==> src/rtl/acc_ctrl_tx_arb.sv <==
// ============================================================================
// acc_ctrl_tx_arb
// ----------------------------------------------------------------------------
// Round-robin arbiter and word sequencer that shares one serial_tx word engine
// among REQ_NUM command requesters (scan control, laser safety, host register
// path, ...). Each granted word is issued to serial_tx with a one-cycle start
// pulse. The block waits for the engine to start shifting and then to finish.
// After that it holds off the next grant for GAP_CYCLES idle cycles.
//
// Ports
//   clk_i          system clock
//   rst_i          synchronous active-high reset
//   req_valid_i    per-requester "word pending", held until matching ready
//   req_data_i     requester k word at bits [k*DATA_WIDTH +: DATA_WIDTH]
//   req_ready_o    one-hot, one-cycle pulse: word k accepted
//   tx_valid_o     one-cycle start pulse to serial_tx
//   tx_data_o      word to serial_tx, stable from the pulse until back in IDLE
//   tx_busy_i      serial_tx is shifting
//   grant_id_o     index of the last granted requester
//   err_timeout_o  one-cycle pulse when tx_busy_i failed to rise in time
//   sent_cnt_o     words actually transmitted, saturating at 'hFFFF
//
// Handshake: a requester raises req_valid_i with its word on req_data_i and
// holds both until it sees req_ready_o[k] high for one cycle. The word is
// captured in the grant cycle, one cycle before that ready pulse. On the
// engine side tx_valid_o is a start pulse, not a valid/ready pair. Progress is
// tracked only through tx_busy_i rising and then falling.
//
// Optional build macro: ACC_TX_DUP_FILTER_EN
//   When defined, a granted word equal to the last successfully transmitted
//   word is acknowledged with a ready pulse but not sent. No tx_valid_o pulse
//   is issued, sent_cnt_o is unchanged, and the FSM returns to IDLE without a
//   gap. When undefined, every accepted word is transmitted.
// ============================================================================
module acc_ctrl_tx_arb #(
    parameter int DATA_WIDTH   = 16,
    parameter int REQ_NUM      = 4,
    parameter int GAP_CYCLES   = 16,
    parameter int BUSY_TIMEOUT = 64
) (
    input  logic                          clk_i,
    input  logic                          rst_i,
    input  logic [REQ_NUM-1:0]            req_valid_i,
    input  logic [REQ_NUM*DATA_WIDTH-1:0] req_data_i,
    output logic [REQ_NUM-1:0]            req_ready_o,
    output logic                          tx_valid_o,
    output logic [DATA_WIDTH-1:0]         tx_data_o,
    input  logic                          tx_busy_i,
    output logic [$clog2(REQ_NUM)-1:0]    grant_id_o,
    output logic                          err_timeout_o,
    output logic [15:0]                   sent_cnt_o
);

    localparam int PW = $clog2(REQ_NUM);
    localparam int TW = (BUSY_TIMEOUT > 1) ? $clog2(BUSY_TIMEOUT) : 1;
    localparam int GW = (GAP_CYCLES > 1) ? $clog2(GAP_CYCLES) : 1;

    // Last counter values before the exit condition fires.
    localparam logic [TW-1:0] TO_LAST  = TW'(BUSY_TIMEOUT - 1);
    localparam logic [GW-1:0] GAP_LAST = GW'(GAP_CYCLES - 1);

    localparam logic [PW:0]   REQ_NUM_W = (PW+1)'(REQ_NUM);
    localparam logic [PW-1:0] PTR_RST   = PW'(REQ_NUM - 1);

    typedef enum logic [2:0] {
        ST_IDLE      = 3'd0,
        ST_ISSUE     = 3'd1,
        ST_WAIT_BUSY = 3'd2,
        ST_WAIT_DONE = 3'd3,
        ST_GAP       = 3'd4
    } state_t;

    // ------------------------------------------------------------------------
    // Registers
    // ------------------------------------------------------------------------
    state_t                  state_q;
    logic [PW-1:0]           ptr_q;
    logic [TW-1:0]           busy_cnt_q;
    logic [GW-1:0]           gap_cnt_q;
    logic [REQ_NUM-1:0]      req_ready_q;
    logic                    tx_valid_q;
    logic [DATA_WIDTH-1:0]   tx_data_q;
    logic [PW-1:0]           grant_id_q;
    logic                    err_timeout_q;
    logic [15:0]             sent_cnt_q;

`ifdef ACC_TX_DUP_FILTER_EN
    logic [DATA_WIDTH-1:0]   last_word_q;
    logic                    last_vld_q;
    logic                    dup_q;
    logic                    dup_d;
`endif

    // ------------------------------------------------------------------------
    // Requester word view
    // ------------------------------------------------------------------------
    logic [DATA_WIDTH-1:0] req_word [REQ_NUM];

    for (genvar k = 0; k < REQ_NUM; k++) begin : g_word
        assign req_word[k] = req_data_i[k*DATA_WIDTH +: DATA_WIDTH];
    end

    // ------------------------------------------------------------------------
    // Round-robin search: first valid index at ptr+1, ptr+2, ... mod REQ_NUM.
    // Index ptr itself is visited last, so the last winner has lowest priority.
    // ------------------------------------------------------------------------
    logic                  grant_found_d;
    logic [PW-1:0]         grant_d;
    logic [DATA_WIDTH-1:0] grant_data_d;
    logic [PW:0]           cand_sum;
    logic [PW-1:0]         cand;

    always_comb begin
        grant_found_d = 1'b0;
        grant_d       = '0;
        cand_sum      = '0;
        cand          = '0;
        for (int i = 1; i <= REQ_NUM; i++) begin
            cand_sum = {1'b0, ptr_q} + (PW+1)'(i);
            if (cand_sum >= REQ_NUM_W) begin
                cand_sum = cand_sum - REQ_NUM_W;
            end
            cand = cand_sum[PW-1:0];
            if (!grant_found_d && req_valid_i[cand]) begin
                grant_found_d = 1'b1;
                grant_d       = cand;
            end
        end
        grant_data_d = req_word[grant_d];
    end

`ifdef ACC_TX_DUP_FILTER_EN
    assign dup_d = last_vld_q && (last_word_q == grant_data_d);
`endif

    // ------------------------------------------------------------------------
    // Sequencer FSM with registered outputs
    // ------------------------------------------------------------------------
    always_ff @(posedge clk_i) begin
        if (rst_i) begin
            state_q       <= ST_IDLE;
            ptr_q         <= PTR_RST;
            busy_cnt_q    <= '0;
            gap_cnt_q     <= '0;
            req_ready_q   <= '0;
            tx_valid_q    <= 1'b0;
            tx_data_q     <= '0;
            grant_id_q    <= '0;
            err_timeout_q <= 1'b0;
            sent_cnt_q    <= '0;
`ifdef ACC_TX_DUP_FILTER_EN
            last_word_q   <= '0;
            last_vld_q    <= 1'b0;
            dup_q         <= 1'b0;
`endif
        end else begin
            // Pulse outputs default low; each state raises them for one cycle.
            req_ready_q   <= '0;
            tx_valid_q    <= 1'b0;
            err_timeout_q <= 1'b0;

            case (state_q)
                ST_IDLE: begin
                    // Any busy engine, including a transfer started by
                    // someone else, blocks new grants.
                    if (grant_found_d && !tx_busy_i) begin
                        tx_data_q            <= grant_data_d;
                        grant_id_q           <= grant_d;
                        ptr_q                <= grant_d;
                        req_ready_q[grant_d] <= 1'b1;
`ifdef ACC_TX_DUP_FILTER_EN
                        tx_valid_q           <= !dup_d;
                        dup_q                <= dup_d;
`else
                        tx_valid_q           <= 1'b1;
`endif
                        state_q              <= ST_ISSUE;
                    end
                end

                ST_ISSUE: begin
                    busy_cnt_q <= '0;
`ifdef ACC_TX_DUP_FILTER_EN
                    // A filtered duplicate is acknowledged only and skips the gap.
                    if (dup_q) begin
                        state_q <= ST_IDLE;
                    end else begin
                        state_q <= ST_WAIT_BUSY;
                    end
`else
                    state_q    <= ST_WAIT_BUSY;
`endif
                end

                ST_WAIT_BUSY: begin
                    // Busy seen on any cycle here, including the first,
                    // counts as the engine having started.
                    if (tx_busy_i) begin
                        state_q <= ST_WAIT_DONE;
                    end else if (busy_cnt_q == TO_LAST) begin
                        err_timeout_q <= 1'b1;
                        gap_cnt_q     <= '0;
                        state_q       <= (GAP_CYCLES == 0) ? ST_IDLE : ST_GAP;
                    end else begin
                        busy_cnt_q <= busy_cnt_q + TW'(1);
                    end
                end

                ST_WAIT_DONE: begin
                    if (!tx_busy_i) begin
                        if (sent_cnt_q != 16'hFFFF) begin
                            sent_cnt_q <= sent_cnt_q + 16'd1;
                        end
`ifdef ACC_TX_DUP_FILTER_EN
                        last_word_q <= tx_data_q;
                        last_vld_q  <= 1'b1;
`endif
                        gap_cnt_q   <= '0;
                        state_q     <= (GAP_CYCLES == 0) ? ST_IDLE : ST_GAP;
                    end
                end

                ST_GAP: begin
                    if (gap_cnt_q == GAP_LAST) begin
                        state_q <= ST_IDLE;
                    end else begin
                        gap_cnt_q <= gap_cnt_q + GW'(1);
                    end
                end

                default: begin
                    state_q <= ST_IDLE;
                end
            endcase
        end
    end

    // ------------------------------------------------------------------------
    // Outputs
    // ------------------------------------------------------------------------
    assign req_ready_o   = req_ready_q;
    assign tx_valid_o    = tx_valid_q;
    assign tx_data_o     = tx_data_q;
    assign grant_id_o    = grant_id_q;
    assign err_timeout_o = err_timeout_q;
    assign sent_cnt_o    = sent_cnt_q;

endmodule

==> config.mk <==
export PLATFORM = ihp-sg13g2
export DESIGN_NAME = acc_ctrl_tx_arb
export DESIGN_NICKNAME = d
export VERILOG_FILES = /design/src/rtl/acc_ctrl_tx_arb.sv
export SDC_FILE = /design/constraint.sdc
export NUM_CORES = 1
export LEC_CHECK = 0
export BUFFER_PORTS_ARGS = -buffer_cell sg13g2_buf_2
export CAP_MARGIN = 20
export CORE_MARGIN = 20
export CORE_UTILIZATION = 40
export CTS_CLUSTER_DIAMETER = 100
export DETAILED_ROUTE_END_ITERATION = 12
export GPL_TIMING_DRIVEN = 1
export PLACE_DENSITY = 0.66
export RECOVER_POWER = 100
export SYNTH_ARGS = -nofsm -noshare
export SYNTH_HDL_FRONTEND = slang
export SYNTH_SLANG_ARGS = --single-unit
==> constraint.sdc <==
create_clock -name clk_i -period 2.95 [get_ports clk_i]
set_input_delay 0.4425 -clock clk_i [delete_from_list [all_inputs] [get_ports clk_i]]
set_output_delay 0.4425 -clock clk_i [all_outputs]
set_load 0.01 [all_outputs]
# Yosys cells after proc, flatten, opt, wreduce, memory -nomap -nowiden
# Index checks and enable logic that the tools add are counted.
# totals
ff_bits	55
elab_cells	113
# classes
addsub	11
n_lt_le_gt_ge	11
n_eq_ne	15
muxes	41
bitwise_logic	5
n_reduce_logical	20
# ops
operator	count
binary-select mux 16 bit (select 2 bit)	1
2-to-1 mux 16 bit	2
adder 16 x 1 -> 16 bit, second input constant	1
2-to-1 mux 2 bit	8
2-to-1 mux 4 bit	4
inequality test 16 bit, second input constant	1
greater-or-equal comparator 3 bit, second input constant	5
less-than comparator 2 x 3 -> 1 bit, second input constant	5
2-to-1 mux 3 bit	5
one-hot mux 3 bit (5 select lines)	1
inequality test 2 bit, second input constant	7
2-to-1 mux 6 bit	2
one-hot mux 4 bit (3 select lines)	1
one-hot mux 6 bit (2 select lines)	1
2-to-1 mux 1 bit	11
binary-select mux 1 bit (select 2 bit)	4
subtractor 2 x 1 -> 2 bit, second input constant	4
adder 2 x 2 -> 3 bit, second input constant	2
adder 6 x 1 -> 6 bit, second input constant	1
equality test 3 x 2 -> 1 bit, second input constant	2
equality test 6 bit, second input constant	1
AND reduction 3 bit	2
OR reduction 3 bit	2
logical AND 1 bit	5
other kinds (19)	25

# Depth between registers and ports, before layout
# Gate-level depths: netlist of run 1.
# depth
word_depth	19
mapped_depth	7

# Least setup slack after synthesis of run 1
# Ideal clock, no wire load.
# synth_timing
path_type	input to register
startpoint	in req_valid_i[1]
endpoint	reg tx_data_q[1], in the netlist tx_data_o[1]
setup_ns	0.139
arrival_ns	1.374
required_time_ns	2.811
slack_ns	1.437
stages	7
n_path_buf	2
path_cell_list	nor2b_1 -> a21o_1 -> a221oi_1 -> buf_2 -> buf_2 -> mux2_1 -> a221oi_1
# synth_via
elab_chain_len	16
elab_cells_between_ends	28
# synth_rtl
element	line_no	text
from (decl)	43	input logic [REQ_NUM-1:0] req_valid_i,
binary-select mux 1 bit (select 2 bit)	124	if (!grant_found_d && req_valid_i[cand]) begin
2-to-1 mux 1 bit (not written as such)	124	
2-to-1 mux 1 bit	124	
logical NOT 1 bit	124	
logical AND 1 bit	124	
2-to-1 mux 1 bit	124	
logical NOT 1 bit	124	
logical AND 1 bit	124	
2-to-1 mux 1 bit	124	
logical NOT 1 bit	124	
logical AND 1 bit	124	
2-to-1 mux 2 bit	124	
inverter 2 -> 3 bit (not written as such)	129	grant_data_d = req_word[grant_d];
binary-select mux 16 bit (select 2 bit)	129	
2-to-1 mux 16 bit (not written as such) (2 in series)	129	
to (signal assigned)	167	tx_data_q <= grant_data_d;
to (decl)	82	logic [DATA_WIDTH-1:0] tx_data_q;
# Parallel ways exist; a longest one is shown, timed or not. The select of a mux whose other input is x is not followed.
# A chain may end at the register's enable or synchronous reset.

# Final worst setup path of run 1
# layout_timing
startpoint	in req_valid_i[1]
endpoint	reg tx_data_q[10], in the netlist tx_data_o[10]
# The elaborated chain is that of the path after synthesis.

==> results by group, run 1 <==
Floorplan
  • Initial Util: 41.5%
  • Die W: 161 um
  • Die Y-Extent: 161 um
  • Ports: 111
  • # rows: 31
  • Core Box Area: 0.0142 mm2
  • Die area: 0.0260 mm2
  • Tap Cells: 0

Drt
  • DRC Markers: 0
  • Vias/cell: 5.28
  • Iteration-0 DRC Markers: 101
  • Vias: 2954
  • Antenna Nets Post-Route: 0
  • Wire length per cell: 22.3 um
  • Total Wirelength: 12.5 mm
  • TritonRoute pass-1 iters: 4

Placed design
  • Port buffer count: 110
  • DP Wirelength: 10.3 mm
  • Placement Setup Slack: 0.806 ns
  • Routability congestion estimate: 0.613

Run status
  • Run status: finished clean

Pwr
  • LEAKAGE: 0.454 uW
  • Power Density: 214 mW/mm2
  • Clock network power share: 17.1%
  • P_int: 1280 uW
  • Sequential Power Share: 68.3%
  • Net Sw Frac: 18.5%
  • Comb pwr share: 14.7%
  • Switching Power: 289 uW
  • VDD IR max: 2630 uV

Setup path
  • Critical path arrival: 2.03 ns
  • Critical Path RT: 3.04 ns
  • RR Startpoint: ptr_q[1]
  • Crit. End Element: register
  • Crit path kind: in2reg
  • Buf/Inv on CP: 3
  • CP Cell Sequence: buf_2, nor2b_1, a21o_1, a221oi_1, buf_1, buf_1, mux2_1, a221oi_1
  • Slowest cell on crit path: a221oi_1
  • Slowest cell delay on critical path: 0.42 ns
  • R2R Setup Slk: 1.05 ns
  • Crit-path max FO: 8
  • Critical path launch point: req_valid_i[1]
  • Delay-heaviest family, CP: compound AO/OA/AOI/OAI gates
  • Critical Path Source Type: input pin

STA
  • Period Utilization, post-route: 65.7%
  • PnR worst setup slack: 1.01 ns
  • Setup Viol. Count Final: 0
  • Setup repair after global routing missed its margin: false
  • Clock Skew: 0.00241 ns
  • Endpoints failing hold: 0
  • Total Neg Setup Slack: 0 ns
  • Worst-Margin Slew: 0.538 ns
  • Max-fanout violation count: 0
  • Final Slew Violations: 0
  • Relative max-transition margin: 78.5%
  • Final min period: 1.94 ns
  • Max Clock Freq: 516 MHz

Clock network
  • Hold_buf cts: 0
  • CTS Sinks: 55
  • Deepest level of the CTS H-tree: 3
  • Cts repair resizes: 0
  • Clock transition at path regs: 0.05 ns
  • CTS tree: built
  • CTS buffer count: 9
  • Worst skew pair latency: 0.23 ns
  • CTS root buf: buf_4
  • Setup bufs post-CTS: 0
  • CTS Buffer Depth: 2

Yosys
  • Yosys top cell area share: 45.8%
  • Syn Area/Cell: 15.5 um2
  • Count leader, synth: inv_1
  • Seq cells post-synth: 55
  • Largest area contributor in the netlist: dfrbpq_1
  • Synth cell types: 31
  • Sequential area share after synthesis: 45.8%
  • Synth Flop Type: dfrbpq_1
  • Mapped Cells: 380
  • Syn Std Cell Area: 0.00589 mm2
  • Synth top area cells: dfrbpq_1 46%, mux2_1 10%, inv_1 6.9%
  • Most common library cells after synthesis: 75 x inv_1, 55 x dfrbpq_1, 33 x mux2_1, 32 x o21ai_1, 31 x nor2_1
  • Synth warn: 1

Global route
  • Largest net degree at the start of global routing: 9
  • Remaining Overflow, GRT: 0
  • First-pass GRT wire length: 19.7 mm
  • Tot GR Track Use: 6.61%
  • Antenna violations before repair: 0
  • Vias in the first global route: 3219

Run
  • Max-cap violations: 0

Cells and area
  • Layout cell share with drive strength beyond 1: 14.1%
  • Nets: 632
  • Layout overhead on the synthesized area: 24.0%
  • # diodes: 0

Min path
  • Worst hold path type: reg2reg
  • Hold_sp: busy_cnt_q[5]
[registers in the layout (all words and copies together), names as in the netlist]
name	cells
gap_cnt_q	4
ptr_q	2
req_ready_o	4
sent_cnt_o	16
err_timeout_o	1
busy_cnt_q	6
grant_id_o	2
tx_data_o	16
state_q	3
tx_valid_o	1
[power by group through the flow]
stage	clock network [uW]	logic, uW	registers (uW)
detailed placement	0	237	1080
global placement	0	233	1080
CTS	283	238	1070
floorplan	0	145	1090
global route	309	256	1070
finish	267	230	1070
[worst paths after layout]
kind,cells after the start,endpoint
worst min-delay path,2,busy_cnt_q[5]
worst max register to register,7,tx_data_o[10]
worst max-delay path,8,tx_data_o[10]
worst min register to register,2,busy_cnt_q[5]
[cells in the final DEF, fill, tap and decap left out]
cell	Yosys	layout
nor2b_1	6	7
buf_1	8	62
buf_2	4	69
a21oi_1	24	24
nand3_1	9	9
nand4_1	5	5
mux2_1	33	33
buf_4	1	9
dfrbpq_1	55	55
inv_1	75	76
or2_1	1	1
o21ai_1	32	32
xor2_1	1	1
and4_1	3	3
nor3_1	12	12
and3_1	3	3
a21o_1	2	2
or3_1	5	5
and2_1	7	7
nand2_1	12	12
a221oi_1	19	19
xnor2_1	7	7
tiehi	1	55
nand2_2	1	1
nand2b_1	7	7
nand3b_1	4	4
nor4_1	6	9
nor2_1	31	31
[worst register-to-register path, stage delays in order, from the launching register on]
cell,delay [ns]
dfrbpq_1,0.25
nand2_1,0.07
a21o_1,0.13
a221oi_1,0.42
buf_1,0.28
buf_1,0.25
mux2_1,0.21
a221oi_1,0.15
[cells by family (layout without fill, tap and decap cells)]
logic type	Yosys count	count (layout)	synth area share, %
AOI/OAI and AO/OA	77	77	13.7
xor gates and xnor gates	8	8	1.97
buffers and inverters	90	216	9.58
DFF	55	55	45.8
muxes	33	33	10.2
other	1	55	0.123
and+or+nand+nor	116	116	18.6
[cell type report]
| cell class | count | area [um2] |
|---|---|---|
| Fill cell | 858 | 6870 |
| Sequential cell | 55 | 2690 |
| Multi-Input combinational cell | 234 | 2590 |
| Timing Repair Buffer | 131 | 1080 |
| Inverter | 75 | 408 |
| Tie cell | 55 | 399 |
| Clock buffer | 9 | 131 |
| Clock inverter | 1 | 5.44 |
[routing by layer]
layer / routed length [um] / share of wire [%] / track usage, % / up-vias
Metal4: 151 / 1.2 / 0.105 / 2
Metal3: 6280 / 50 / 11.9 / 43
Metal1: - / - / - / 1628
Metal2: 6070 / 48 / 14.8 / 1281
Metal5: 12 / 0.096 / 0 / -
[stage by stage]
stage / instances / power, uW / hold WS [ns] / cell area [um2] / util [%]
4_1_cts: 560 / 1590 / 0.313 / 7410 / 52.3
3_3_place_gp: 550 / 1320 / 0.299 / 7280 / 51.3
6_report: 560 / 1560 / 0.313 / 7300 / 51.5
5_1_grt: 560 / 1630 / 0.331 / 7300 / 51.5
2_1_floorplan: 434 / 1230 / 0.279 / 6280 / -
3_5_place_dp: 550 / 1320 / 0.299 / 7280 / 51.3
Note: power is estimated with default switching activity, not from simulation.
==> run 2, diff against run 1 <==
PLACE_DENSITY = 0.68   (was 0.66)
clock period = 1.75 ns   (was 2.95 ns; I/O delays follow)
==> run 2 against run 1 <==
Against the previous run:
- non-clock buffer count increased by 4
- worst setup slack got worse by 0.71 ns
- largest power group unchanged
- die area unchanged
- highest routed layer is now Metal4
- register-to-register slack got worse by 0.74 ns
- core utilization increased by 0.36 points
- final area increased by 0.70%
- sequential share of layout area decreased by 0.26 points
- sequential power increased by 68%
- via count increased by 0.64%
- sequential cell count unchanged
- clock-buffer cell count unchanged
==> results by group, run 2 (synthesis results as in run 1) <==
Global route
  • GR Util Metal4: 0% (was 0.105%)
  • Antenna violations before repair: 0 (unchanged)
  • Tot GR Track Use: 6.64% (was 6.61%)
  • First-pass GRT wire length: 19.9 mm (was 19.7 mm)
  • Metal2 GRT Util: 15.5% (was 14.8%)
  • Vias in the first global route: 3282 (was 3219)
  • GR peak layer: Metal2 (unchanged)
  • Global Route Metal3 Usage: 11.5% (was 11.9%)
  • Remaining Overflow, GRT: 0 (unchanged)
  • Largest net degree at the start of global routing: 9 (unchanged)

Placed design
  • Port buffer count: 110 (unchanged)
  • DP Wirelength: 10.4 mm (was 10.3 mm)
  • Routability congestion estimate: 0.596 (was 0.613)

Setup path
  • Worst Reg-to-Reg Cells: 7 (unchanged)
  • Critical path arrival: 1.54 ns (was 2.03 ns)
  • Crit path kind: reg2reg (was in2reg)
  • Critical Path Source Type: register (was input pin)
  • Slowest cell delay on critical path: 0.24 ns (was 0.42 ns)
  • CP Cell Sequence: nand2_1, a21o_1, a221oi_1, buf_1, buf_2, mux2_1, a221oi_1 (was buf_2, nor2b_1, a21o_1, a221oi_1, buf_1, buf_1, mux2_1, a221oi_1)
  • Slowest cell on crit path: dfrbpq_1 (was a221oi_1)
  • RR Startpoint: ptr_q[1] (unchanged)
  • Reg2reg end: tx_data_o[10] (unchanged)
  • Critical Path RT: 1.85 ns (was 3.04 ns)
  • R2R Setup Slk: 0.31 ns (was 1.05 ns)
  • Crit-path max FO: 8 (unchanged)
  • Most used cell, CP: a221oi_1
  • Crit. End Element: register (unchanged)

Pwr
  • Total power: 2640 uW (was 1560 uW)
  • VDD IR max: 3330 uV (was 2630 uV)
  • Power Density: 360 mW/mm2 (was 214 mW/mm2)
  • LEAKAGE: 0.455 uW (was 0.454 uW)

Drt
  • Total Wirelength: 12.5 mm (about the same)
  • Metal3 routed WL: 6.05 mm (was 6.28 mm)
  • Metal4 Routed Length: 147 um (was 151 um)
  • Antenna Nets Post-Route: 0 (unchanged)
  • Wire length per cell: 22.1 um (was 22.3 um)
  • DRC Markers: 0 (unchanged)
  • Vias: 2973 (was 2954)
  • Iteration-0 DRC Markers: 79 (was 101)
  • Vias/cell: 5.27 (was 5.28)
  • TritonRoute pass-1 iters: 4 (unchanged)
  • Metal2 Wirelength: 6.27 mm (was 6.07 mm)

Clock network
  • CTS Buffer Depth: 2 (unchanged)
  • Deepest level of the CTS H-tree: 3 (unchanged)
  • CTS root buf: buf_4 (unchanged)
  • CTS buffer count: 9 (unchanged)
  • CTS tree: built (unchanged)
  • Clock transition at path regs: 0.05 ns (about the same)
  • Setup bufs post-CTS: 0 (unchanged)
  • Cts repair resizes: 0 (unchanged)
  • Worst skew pair latency: 0.23 ns (about the same)
  • CTS Sinks: 55 (unchanged)
  • Hold_buf cts: 0 (unchanged)

Floorplan
  • Die Y-Extent: 161 um (unchanged)
  • Core Box Area: 0.0142 mm2 (unchanged)
  • Ports: 111 (unchanged)
  • Die W: 161 um (unchanged)
  • # rows: 31 (unchanged)
  • Initial Util: 41.5% (unchanged)
  • Tap Cells: 0 (unchanged)
  • Die area: 0.0260 mm2 (unchanged)

Run status
  • Run status: finished clean (unchanged)

Cells and area
  • Layout overhead on the synthesized area: 24.8% (was 24.0%)
  • Nets: 636 (was 632)
  • # diodes: 0 (unchanged)
  • Most common cell after layout, fill and taps aside: inv_1 (unchanged)
  • Commonest non-fill, non-tap cells in the layout: 76 x inv_1, 73 x buf_2, 62 x buf_1 (was 76 x inv_1, 69 x buf_2, 62 x buf_1)
  • Layout cell share with drive strength beyond 1: 15.1% (was 14.1%)

STA
  • Setup Viol. Count Final: 0 (unchanged)
  • Endpoints failing hold: 0 (unchanged)
  • Max Clock Freq: 693 MHz
  • Clock Skew: 0.00456 ns (was 0.00241 ns)
  • Final min period: 1.44 ns
  • Total Neg Setup Slack: 0 ns (unchanged)
  • Worst-Margin Slew: 0.484 ns (was 0.538 ns)
  • Relative max-transition margin: 80.7% (was 78.5%)
  • Final Slew Violations: 0 (unchanged)
  • Period Utilization, post-route: 82.5%
  • Setup repair after global routing missed its margin: false (unchanged)
  • Hold_ws: 0.234 ns (was 0.313 ns)
  • Max-fanout violation count: 0 (unchanged)

Min path
  • Hold_sp: rst_i (was busy_cnt_q[5])
  • Min-Delay Endpoint: req_ready_o[3] (was busy_cnt_q[5])
  • Worst Hold Path Cells: 2 (unchanged)
  • Worst hold path type: in2reg (was reg2reg)

Run
  • Max-cap violations: 0 (unchanged)
## run 2: cell types whose count changed in the layout (fill, tap and decap cells not counted), sizes merged
cell	change
buf	+4
## run 2: worst max path at each step
stage	slack, ns	end	depth (start not counted)	startpoint
after floorplan	0.42	tx_data_o[1]	7	req_valid_i[1]
after global placement	0.28	tx_data_o[15]	8	req_valid_i[1]
after detailed placement	0.22	tx_data_o[3]	8	req_valid_i[1]
after CTS	0.32	tx_data_o[3]	7	ptr_q[1]
after global routing	0.15	tx_data_o[11]	7	ptr_q[1]
final	0.31	tx_data_o[10]	7	ptr_q[1]
## run 2: metal layers
metal	vias up	share of wire, %
Metal1	1642	-
Metal2	1298	50
Metal5	-	0
Metal4	0	1.2
Metal3	33	49
## run 2: final cells by class
type | instances | area [um2]
clock buffer | 9 | 131
timing repair buffer | 135 | 1110
sequential | 55 | 2690
tie | 55 | 399
multi-input combinational | 234 | 2600
inverter | 75 | 408
clock inverter | 1 | 5.44
fill | 838 | 6820
## run 2: metrics by stage
step / utilization, % / instances / setup WS (ns) / instance area [um2]
floorplan: - / 434 / 0.417 / 6280
global placement: 51.6 / 554 / 0.282 / 7310
detailed placement: 51.6 / 554 / 0.222 / 7310
CTS: 52.5 / 564 / 0.323 / 7450
global route: 51.9 / 564 / 0.153 / 7350
finish: 51.9 / 564 / 0.306 / 7350
## run 2: where the power goes
group	internal (uW)	switching [uW]
logic	188	202
clock network	192	257
registers	1780	27.4
## run 2: critical path: cells and delay by family (launching register included)
kind	cells	cell delay, ns
buffers and inverters	2	0.41
AND/OR/NAND/NOR	1	0.07
flip-flops	1	0.24
AO/OA/AOI/OAI	3	0.41
multiplexers	1	0.19
